`config.mk`:
```
export PLATFORM = ihp-sg13g2
export DESIGN_NAME = pipe_ctrl
export DESIGN_NICKNAME = d
export VERILOG_FILES = /design/src/rtl/pipe_ctrl_pkg.sv /design/src/rtl/pipe_ctrl_hazard_detect.sv /design/src/rtl/pipe_ctrl.sv
export SDC_FILE = /design/constraint.sdc
export NUM_CORES = 1
export LEC_CHECK = 0
export CAP_MARGIN = 5
export CORE_ASPECT_RATIO = 0.75
export CORE_MARGIN = 35
export CORE_UTILIZATION = 55
export DETAILED_ROUTE_END_ITERATION = 8
export DONT_BUFFER_PORTS = 1
export PLACE_DENSITY = 0.76
export SYNTH_ARGS = -nofsm -noshare
export SYNTH_HDL_FRONTEND = slang
export SYNTH_SLANG_ARGS = --single-unit
```
`constraint.sdc`:
```
create_clock -name i_clk -period 1.25 [get_ports i_clk]
set_clock_uncertainty 0.2 [all_clocks]
set_input_delay 0.0625 -clock i_clk [delete_from_list [all_inputs] [get_ports i_clk]]
set_output_delay 0.0625 -clock i_clk [all_outputs]
set_load 0.005 [all_outputs]
```
`src/rtl/pipe_ctrl_pkg.sv`:
```
// rtl/pipe_ctrl_pkg.sv - shared control, forwarding and stage types for the pipeline sequencer
package pipe_ctrl_pkg;

    localparam int CPU_REG_ADDR_W = 5;

    typedef struct packed {
        logic [3:0] aluop;
        logic       alusrc;
        logic       is_branch;
        logic       mem_re;
        logic       mem_we;
        logic       reg_wr_en;
        logic       is_mem_to_reg;
    } cpu_ctrl_t;

    typedef struct packed {
        logic [3:0] aluop;
        logic       alusrc;
    } q3_bits_t;

    localparam int Q3_W = $bits(q3_bits_t);

    typedef enum logic [1:0] {
        FWD_NONE = 2'b00,
        FWD_WB   = 2'b01,
        FWD_MEM  = 2'b10
    } fwd_sel_t;

    typedef struct packed {
        logic                      valid;
        cpu_ctrl_t                 ctrl;
        logic [CPU_REG_ADDR_W-1:0] rd;
        logic [CPU_REG_ADDR_W-1:0] rs1;
        logic [CPU_REG_ADDR_W-1:0] rs2;
    } stage_ctrl_t;

endpackage

```
`src/rtl/pipe_ctrl_hazard_detect.sv`:
```
// rtl/pipe_ctrl_hazard_detect.sv - combinational freeze/redirect/load-use detection and EX forwarding selects
module hazard_detect
    import pipe_ctrl_pkg::*;
#(
    parameter int REG_ADDR_W = CPU_REG_ADDR_W
) (
    input  logic                  id_valid,
    input  logic [REG_ADDR_W-1:0] id_rs1,
    input  logic [REG_ADDR_W-1:0] id_rs2,
    input  logic                  ex_redirect,
    input  logic                  mem_ready,
    input  logic                  ex_valid,
    input  logic                  ex_mem_re,
    input  logic [REG_ADDR_W-1:0] ex_rd,
    input  logic [REG_ADDR_W-1:0] ex_rs1,
    input  logic [REG_ADDR_W-1:0] ex_rs2,
    input  logic                  mem_valid,
    input  logic                  mem_re,
    input  logic                  mem_we,
    input  logic                  mem_reg_wr_en,
    input  logic                  mem_is_mem_to_reg,
    input  logic [REG_ADDR_W-1:0] mem_rd,
    input  logic                  wb_valid,
    input  logic                  wb_reg_wr_en,
    input  logic [REG_ADDR_W-1:0] wb_rd,
    output logic                  freeze,
    output logic                  redirect,
    output logic                  load_use,
    output fwd_sel_t              fwd_a,
    output fwd_sel_t              fwd_b
);

    logic mem_src_ok;
    logic wb_src_ok;

    // A load in MEM has no data yet, so only ALU results are forwarded from there.
    assign mem_src_ok = mem_valid & mem_reg_wr_en & ~mem_is_mem_to_reg;
    assign wb_src_ok  = wb_valid & wb_reg_wr_en;

    function automatic fwd_sel_t pick_src(
        input logic [REG_ADDR_W-1:0] rs,
        input logic                  m_ok,
        input logic [REG_ADDR_W-1:0] m_rd,
        input logic                  w_ok,
        input logic [REG_ADDR_W-1:0] w_rd
    );
        if (rs == '0)
            return FWD_NONE;
        if (m_ok && m_rd == rs)
            return FWD_MEM;
        if (w_ok && w_rd == rs)
            return FWD_WB;
        return FWD_NONE;
    endfunction

    assign freeze   = mem_valid & (mem_re | mem_we) & ~mem_ready;
    assign redirect = ex_valid & ex_redirect;
    assign load_use = ex_valid & ex_mem_re & (ex_rd != '0) & id_valid
                      & ((ex_rd == id_rs1) | (ex_rd == id_rs2));

    always_comb begin
        fwd_a = pick_src(ex_rs1, mem_src_ok, mem_rd, wb_src_ok, wb_rd);
        fwd_b = pick_src(ex_rs2, mem_src_ok, mem_rd, wb_src_ok, wb_rd);
    end

endmodule

```
`src/rtl/pipe_ctrl.sv`:
```
// rtl/pipe_ctrl.sv - EX/MEM/WB control sequencer with stall/flush/forwarding; PIPE_CTRL_PERF_EN adds stall/flush counters
module pipe_ctrl
    import pipe_ctrl_pkg::*;
#(
    parameter int REG_ADDR_W = CPU_REG_ADDR_W,
    parameter int PERF_CNT_W = 32
) (
    input  logic                  i_clk,
    input  logic                  i_rst,
    input  logic                  i_id_valid,
    input  cpu_ctrl_t             i_id_ctrl,
    input  logic [REG_ADDR_W-1:0] i_id_rs1,
    input  logic [REG_ADDR_W-1:0] i_id_rs2,
    input  logic [REG_ADDR_W-1:0] i_id_rd,
    input  logic                  i_ex_redirect,
    input  logic                  i_mem_ready,
    output logic                  o_stall,
    output logic                  o_flush,
    output logic                  o_ex_valid,
    output logic [Q3_W-1:0]       o_ex_q3,
    output logic                  o_mem_valid,
    output logic [2:0]            o_mem_q4,
    output logic                  o_wb_valid,
    output logic [1:0]            o_wb_q5,
    output logic [REG_ADDR_W-1:0] o_wb_rd,
    output fwd_sel_t              o_fwd_a,
    output fwd_sel_t              o_fwd_b,
    output logic [PERF_CNT_W-1:0] o_perf_stall,
    output logic [PERF_CNT_W-1:0] o_perf_flush
);

    typedef struct packed {
        logic                  valid;
        cpu_ctrl_t             ctrl;
        logic [REG_ADDR_W-1:0] rd;
        logic [REG_ADDR_W-1:0] rs1;
        logic [REG_ADDR_W-1:0] rs2;
    } stage_t;

    stage_t   ex_q;
    stage_t   mem_q;
    stage_t   wb_q;
    stage_t   id_stage;
    logic     freeze;
    logic     redirect;
    logic     load_use;
    fwd_sel_t fwd_a;
    fwd_sel_t fwd_b;
    logic     unused_bits;

    hazard_detect #(.REG_ADDR_W(REG_ADDR_W)) u_hazard (
        .id_valid          (i_id_valid),
        .id_rs1            (i_id_rs1),
        .id_rs2            (i_id_rs2),
        .ex_redirect       (i_ex_redirect),
        .mem_ready         (i_mem_ready),
        .ex_valid          (ex_q.valid),
        .ex_mem_re         (ex_q.ctrl.mem_re),
        .ex_rd             (ex_q.rd),
        .ex_rs1            (ex_q.rs1),
        .ex_rs2            (ex_q.rs2),
        .mem_valid         (mem_q.valid),
        .mem_re            (mem_q.ctrl.mem_re),
        .mem_we            (mem_q.ctrl.mem_we),
        .mem_reg_wr_en     (mem_q.ctrl.reg_wr_en),
        .mem_is_mem_to_reg (mem_q.ctrl.is_mem_to_reg),
        .mem_rd            (mem_q.rd),
        .wb_valid          (wb_q.valid),
        .wb_reg_wr_en      (wb_q.ctrl.reg_wr_en),
        .wb_rd             (wb_q.rd),
        .freeze            (freeze),
        .redirect          (redirect),
        .load_use          (load_use),
        .fwd_a             (fwd_a),
        .fwd_b             (fwd_b)
    );

    // An invalid ID slot enters EX as a clean bubble so stale control never leaks downstream.
    always_comb begin
        id_stage = '0;
        if (i_id_valid) begin
            id_stage.valid = 1'b1;
            id_stage.ctrl  = i_id_ctrl;
            id_stage.rd    = i_id_rd;
            id_stage.rs1   = i_id_rs1;
            id_stage.rs2   = i_id_rs2;
        end
    end

    always_ff @(posedge i_clk) begin
        if (i_rst) begin
            ex_q  <= '0;
            mem_q <= '0;
            wb_q  <= '0;
        end else if (freeze) begin
            wb_q <= '0;
        end else begin
            wb_q  <= mem_q;
            mem_q <= ex_q;
            ex_q  <= (redirect || load_use) ? '0 : id_stage;
        end
    end

    // Freeze outranks redirect; a redirect seen during a freeze is re-evaluated once the pipe moves.
    assign o_stall = ~i_rst & (freeze | (load_use & ~redirect));
    assign o_flush = ~i_rst & ~freeze & redirect;

    assign o_ex_valid  = ex_q.valid;
    assign o_ex_q3     = {ex_q.ctrl.aluop, ex_q.ctrl.alusrc};
    assign o_mem_valid = mem_q.valid;
    assign o_mem_q4    = mem_q.valid ? {mem_q.ctrl.is_branch, mem_q.ctrl.mem_re, mem_q.ctrl.mem_we} : 3'b000;
    assign o_wb_valid  = wb_q.valid;
    assign o_wb_q5     = wb_q.valid ? {wb_q.ctrl.reg_wr_en, wb_q.ctrl.is_mem_to_reg} : 2'b00;
    assign o_wb_rd     = wb_q.rd;
    assign o_fwd_a     = fwd_a;
    assign o_fwd_b     = fwd_b;

    assign unused_bits = ^{ex_q, mem_q, wb_q};

`ifdef PIPE_CTRL_PERF_EN
    logic [PERF_CNT_W-1:0] perf_stall_q;
    logic [PERF_CNT_W-1:0] perf_flush_q;

    always_ff @(posedge i_clk) begin
        if (i_rst) begin
            perf_stall_q <= '0;
            perf_flush_q <= '0;
        end else begin
            if (o_stall)
                perf_stall_q <= perf_stall_q + 1'b1;
            if (o_flush)
                perf_flush_q <= perf_flush_q + 1'b1;
        end
    end

    assign o_perf_stall = perf_stall_q;
    assign o_perf_flush = perf_flush_q;
`else
    assign o_perf_stall = '0;
    assign o_perf_flush = '0;
`endif

endmodule

```
==> results of run 1 <==
==> worst register-to-register path, delay by kind of cell (launching register included) <==
kind                   cells  stage delay, ns
AOI/OAI and AO/OA          2            0.13
buffers and inverters      5            0.43
DFF                        1            0.20
and+or+nand+nor            3            0.28
==> placed cells by master, fill, tap and decap left out, drive strengths merged, types with 10 or more instances in the layout <==
cell type	count
nand2	76
tielo	64
buf	55
tiehi	45
dfrbpq	45
dlygate4sd3	29
o21ai	26
xnor2	20
and2	14
a21oi	13
xor2	10
==> cell type report <==
| class | count | area (µm²) |
|---|---|---|
| flip-flops and latches | 45 | 2250 |
| fillers | 346 | 2020 |
| multi-input cells | 188 | 1870 |
| repair buffers | 76 | 1050 |
| tie cells | 109 | 791 |
| clock buffers | 9 | 131 |
| clock inverters | 3 | 16.3 |
| inverters | 2 | 10.9 |
==> registers in the layout, indices dropped and copies added (netlist names) <==
signal       count
o_wb_valid       1
ex_q            20
o_wb_rd          5
wb_q             2
o_ex_q3          5
o_mem_valid      1
mem_q           10
o_ex_valid       1
==> routing by layer <==
metal	track usage [%]	part of all wire, %	up-vias
Metal5	0	0	-
Metal4	0	1.5	0
Metal3	9.60	45	25
Metal2	14.1	53	925
Metal1	-	-	1107
==> worst max path at each step <==
stage	startpoint	to	slack, ns
floorplan	o_mem_valid	ex_q[4]	0.01
detailed placement	ex_q[12]	ex_q[6]	-0.03
finish	ex_q[12]	o_ex_q3[2]	-0.12
CTS	ex_q[11]	o_stall	-0.12
global route	ex_q[11]	o_stall	-0.21
global placement	o_mem_valid	ex_q[11]	0.001
==> stage by stage <==
step	util, %	setup slack (ns)	area (µm²)	std cells
global placement	62.4	0.00148	5070	370
global route	75.2	-0.206	6110	432
floorplan	-	0.00977	5560	428
CTS	73.1	-0.123	5940	425
detailed placement	62.4	-0.0348	5070	370
finish	75.2	-0.125	6110	432
==> what timing repair did <==
action | in CTS | in global routing
endpoints found under the hold margin | 46 | 6
cloned | 0 | 0
pin swaps | 10 | 18
setup buffers | 17 | 6
setup endpoints to repair | 29 | 48
gates resized for setup | 32 | 24
hold buffers | 28 | 2
==> power breakdown <==
| part | total, mW | switching (mW) | internal, mW |
|---|---|---|---|
| Sequential | 2.04 | 0.0323 | 2.01 |
| Clock | 0.580 | 0.308 | 0.272 |
| Combinational | 0.260 | 0.132 | 0.128 |
| Total | 2.88 | 0.473 | 2.41 |
==> cell families after synthesis <==
logic type / count (synthesis) / synth area share (%)
buffers and inverters: 86 / 16.4
other: 2 / 0.304
AND/OR/NAND/NOR: 118 / 20.2
XOR/XNOR: 30 / 9.11
AO/OA/AOI/OAI: 40 / 7.89
flip-flops: 45 / 46.1
==> results.md, run 1 <==
* DRT Metal2 WL at 6.29 mm
* Primary FF master, synth: dfrbpq_1
* Netlist cell types at 28
* Failing checks: negative setup slack
* Seq cells post-synth at 45
* Worst-margin pin slew at 0.170 ns
* Peak VDD IR at 0.00510 V
* R2R depth at 10
* Worst skew pair latency at 0.23 ns
* WL per Instance at 27.4 µm
* Final HPWL DP at 9.34 mm
* Minimum clock period after layout at 1.37 ns
* Layout cell share with drive strength beyond 1 at 16.4%
* Number of DRC markers in iteration 0 at 88
* Syn_area_per_cell at 14.9 µm²
* Setup_tns at -2.16 ns
* CTS tree: built
* Most frequent cells after synthesis: 76 x buf_1, 74 x nand2_1, 45 x dfrbpq_1
* Pre-antenna DRT Iters at 4
* WP data arrival at 1.27 ns
* Root buffer selected by CTS: buf_4
* Tapcell count at 0
* Core box area at 8130 µm²
* Tcrit/Tclk final at 110%
* Slack of the critical path at -0.125 ns
* Pleak at 169 nW
* CP Depth at 10
* DRT Wirelength at 11.9 mm
* FF-to-FF Start: ex_q[12]
* Grt total ovfl at 0
* First-pass GRT wire length at 16.5 mm
* Via count at 2057
* Mapped Cells at 321
* # diodes at 0
* Starting Density at 58.8%
* H-tree levels at 3
* Synth top area share at 46.1%
* Endpoint type of the worst setup path: flop
* Crit path max fanout at 7
* CTS Sinks at 45
* Pwr per Cell Area at 471 nW/µm²
* Max Cap Viol at 0
* Max Clk Rate at 727 MHz
* Crit path max-delay family: buffers and inverters
* Hold path endpoint: o_flush
* Largest net degree at the start of global routing at 15
* # port buffers at 0
* Setup-failing EPs final at 27
* Count leader, synth: buf_1
* Yosys warnings at 1
* GRT Util Overall at 5.80%
* Cts bufs inserted at 9
* Initial antenna violation count at 0
* Worst path bufs/invs at 5
* IO Pins at 118
* Fin. max-slew vios at 0
* Hold/Removal Path Class: in -> out
* Area growth syn-to-layout at 27.8%
* Leading area contributor after synthesis: dfrbpq_1
* Flop2flop setup slack at -0.12 ns
* Metal4 WL post-DR at 173 µm
* DRC violations left at 0
* Worst rel slew slack at 93.2%
* Metal3 routed WL at 5.38 mm
* Die area at 26800 µm²
* Slowest library cell on the worst path: dfrbpq_2
* Via/cell ratio at 4.76
* Row cnt at 20
* Max clock buf depth at 2
* Hold depth at 2
* RSZ-0062 raised after global routing: true
* Hold path start: i_ex_redirect
* Synthesized area at 4780 µm²
* Startpoint types: flop
* Die Ht at 151 µm
* GP Congestion at 0.553
* Vias in the first global route at 2178
* Hold Violations, Final at 0
* Final nets at 461
* WHS at 0.0276 ns
* Register area share after synthesis at 46.1%
* Setup CP Type: reg -> reg
* Clk slew on worst S/H paths at 0.04 ns
* Max-fanout violation count at 0
* CP peak stage delay at 0.20 ns
* Die width at 178 µm
* Reg-to-reg endpoint: o_ex_q3[2]
* Status: finished with violations
* Final ANT Viol Nets at 0
* Worst path required time at 1.15 ns
* Crit-path cells: buf_2, nor4_2, nand2b_1, nand4_1, a21oi_2, buf_8, buf_2, buf_8, buf_16, o21ai_1
* Total power at 2.88 mW
* Top cells by area, synth: dfrbpq_1 46%, buf_1 12%, nand2_1 11%, xnor2_1 6.1%, o21ai_1 4.9%
(Power assumes the default switching activity.)
==> inputs of run 2 (changes only) <==
- CAP_MARGIN: 5 -> unset
- PLACE_DENSITY: 0.76 -> 0.73
- clock period: 1.25 -> 1.35 ns (I/O delays scaled with it)
==> results.md, run 2 (synthesis results as in run 1) <==
* Status: finished with violations
* Failing checks: negative setup slack
* Endpoint type of the worst setup path: output pin
* Max-fanout violation count at 0
* WL per Instance at 28.1 µm
* Metal4 WL post-DR at 309 µm
* Tcrit/Tclk final at 102%
* Max Cap Viol at 0
* CTS Sinks at 45
* Clk slew on worst S/H paths at 0.05 ns
* Core box area at 8130 µm²
* Sw frac at 16.5%
* Final nets at 455
* Crit path max-delay family: compound AO/OA/AOI/OAI gates
* Biggest register: ex_q
* Initial antenna violation count at 0
* Die Ht at 151 µm
* Slack of the critical path at -0.0325 ns
* Seq pwr share at 71.3%
* Root buffer selected by CTS: buf_4
* Pwr per Cell Area at 452 nW/µm²
* Final HPWL DP at 9.59 mm
* CTS tree: built
* Fin. max-slew vios at 0
* Max clock buf depth at 2
* Pleak at 174 nW
* Starting Density at 58.8%
* Row cnt at 20
* Commonest non-fill, non-tap cell in the layout: nand2_1
* Max Clk Rate at 723 MHz
* Area growth syn-to-layout at 22.5%
* Setup_tns at -0.0325 ns
* Metal3 routed WL at 5.26 mm
* # diodes at 0
* Die width at 178 µm
* Cts bufs inserted at 9
* Fillers at 369
* WP data arrival at 1.12 ns
* H-tree levels at 3
* GP Congestion at 0.555
* CP peak stage delay at 0.22 ns
* Vias in the first global route at 2047
* Clock power share at 20.4%
* Largest net degree at the start of global routing at 15
* Switching pwr at 437 µW
* Grt total ovfl at 0
* Via count at 2044
* Hold Violations, Final at 0
* Registers with the most flip-flops: ex_q: 20 flops, mem_q: 10 flops
* Worst-margin pin slew at 0.280 ns
* GRT Util Overall at 5.74%
* Die area at 26800 µm²
* Final ANT Viol Nets at 0
* Number of DRC markers in iteration 0 at 92
* Crit-path cells: xor2_1, nor3_2, nand3_1, a21oi_2, buf_8, a21o_1
* Most frequent cells in the layout: 73 x nand2_1, 64 x tielo, 45 x tiehi
* Worst rel slew slack at 88.8%
* Peak VDD IR at 0.00970 V
* DRT Wirelength at 12.0 mm
* Max reg flops at 20
* # port buffers at 0
* Final Core Density at 72.1%
* DRC violations left at 0
* Via/cell ratio at 4.80
* RSZ-0062 raised after global routing: true
* IO Pins at 118
* Worst path bufs/invs at 1
* DRT Metal2 WL at 6.41 mm
* Minimum clock period after layout at 1.38 ns
* Combinational Power Share at 8.3%
* First-pass GRT wire length at 16.1 mm
* Pre-antenna DRT Iters at 4
* Total power at 2.65 mW
* Hold/Removal Path Class: in -> reg
* Layout cell share with drive strength beyond 1 at 11.5%
* Slowest library cell on the worst path: dfrbpq_2
* Worst skew pair latency at 0.23 ns
* Startpoint types: flop
* Setup CP Type: reg -> out
* Worst path required time at 1.08 ns
* Tapcell count at 0
* Setup-failing EPs final at 1
* Internal power at 2.21 mW
* Crit path max fanout at 5
==> run 2: routing by layer <==
metal | GRT usage (%) | part of all wire [%] | up-vias
Metal4 | 0 | 2.6 | 0
Metal1 | - | - | 1094
Metal2 | 14.4 | 54 | 895
Metal5 | 0 | 0 | -
Metal3 | 9.16 | 44 | 55
==> run 2: power groups by stage <==
stage               logic (mW)  clock network, mW  registers (mW)
finish                   0.219              0.541            1.89
global route             0.246              0.600            1.89
CTS                      0.185              0.558            1.89
detailed placement       0.122                  0            1.91
global placement         0.118                  0            1.91
floorplan                0.164                  0            1.89
==> run 2: cell type report <==
type	instances	area (µm²)	area share (%)
Clock buffer	9	131	2.23
Clock inverter	3	16.3	0.279
Inverter	2	10.9	0.186
Multi-Input combinational cell	188	1820	31.1
Sequential cell	45	2230	38.1
Tie cell	109	791	13.5
Timing Repair Buffer	70	858	14.7
==> run 2: what timing repair did <==
item                                    CTS  global route
setup buffers                             8            13
pin swaps                                 6            12
endpoints found under the hold margin    46             6
gates cloned                              0             0
hold buffers                             28             2
resized for setup                        13            21
endpoints found under the setup margin   25            31
==> run 2: stage by stage <==
step	hold WS (ns)	cell area, µm²	instances	setup slack [ns]
floorplan	-0.0274	5560	428	0.110
global placement	-0.0704	4950	362	-0.000780
detailed placement	-0.0688	4950	362	-0.0376
CTS	0.00318	5670	410	-0.0617
global route	0.00385	5860	426	-0.141
finish	0.0278	5860	426	-0.0325
==> run 2: final timing paths <==
path                               start        end  slack, ns  cells after the start
worst min register to register  ex_q[19]   ex_q[19]       0.10                      2
worst min-delay path               i_rst  mem_q[11]       0.03                      3
worst max register to register  ex_q[11]   ex_q[17]          0                      8
worst max-delay path            ex_q[11]    o_stall      -0.03                      6
==> run 2: worst register-to-register path, delay by kind of cell (launching register included) <==
family	cells	stage delay, ns
AO/OA/AOI/OAI	2	0.19
XOR/XNOR	1	0.11
buffers and inverters	3	0.30
AND/OR/NAND/NOR	2	0.23
flip-flops	1	0.22
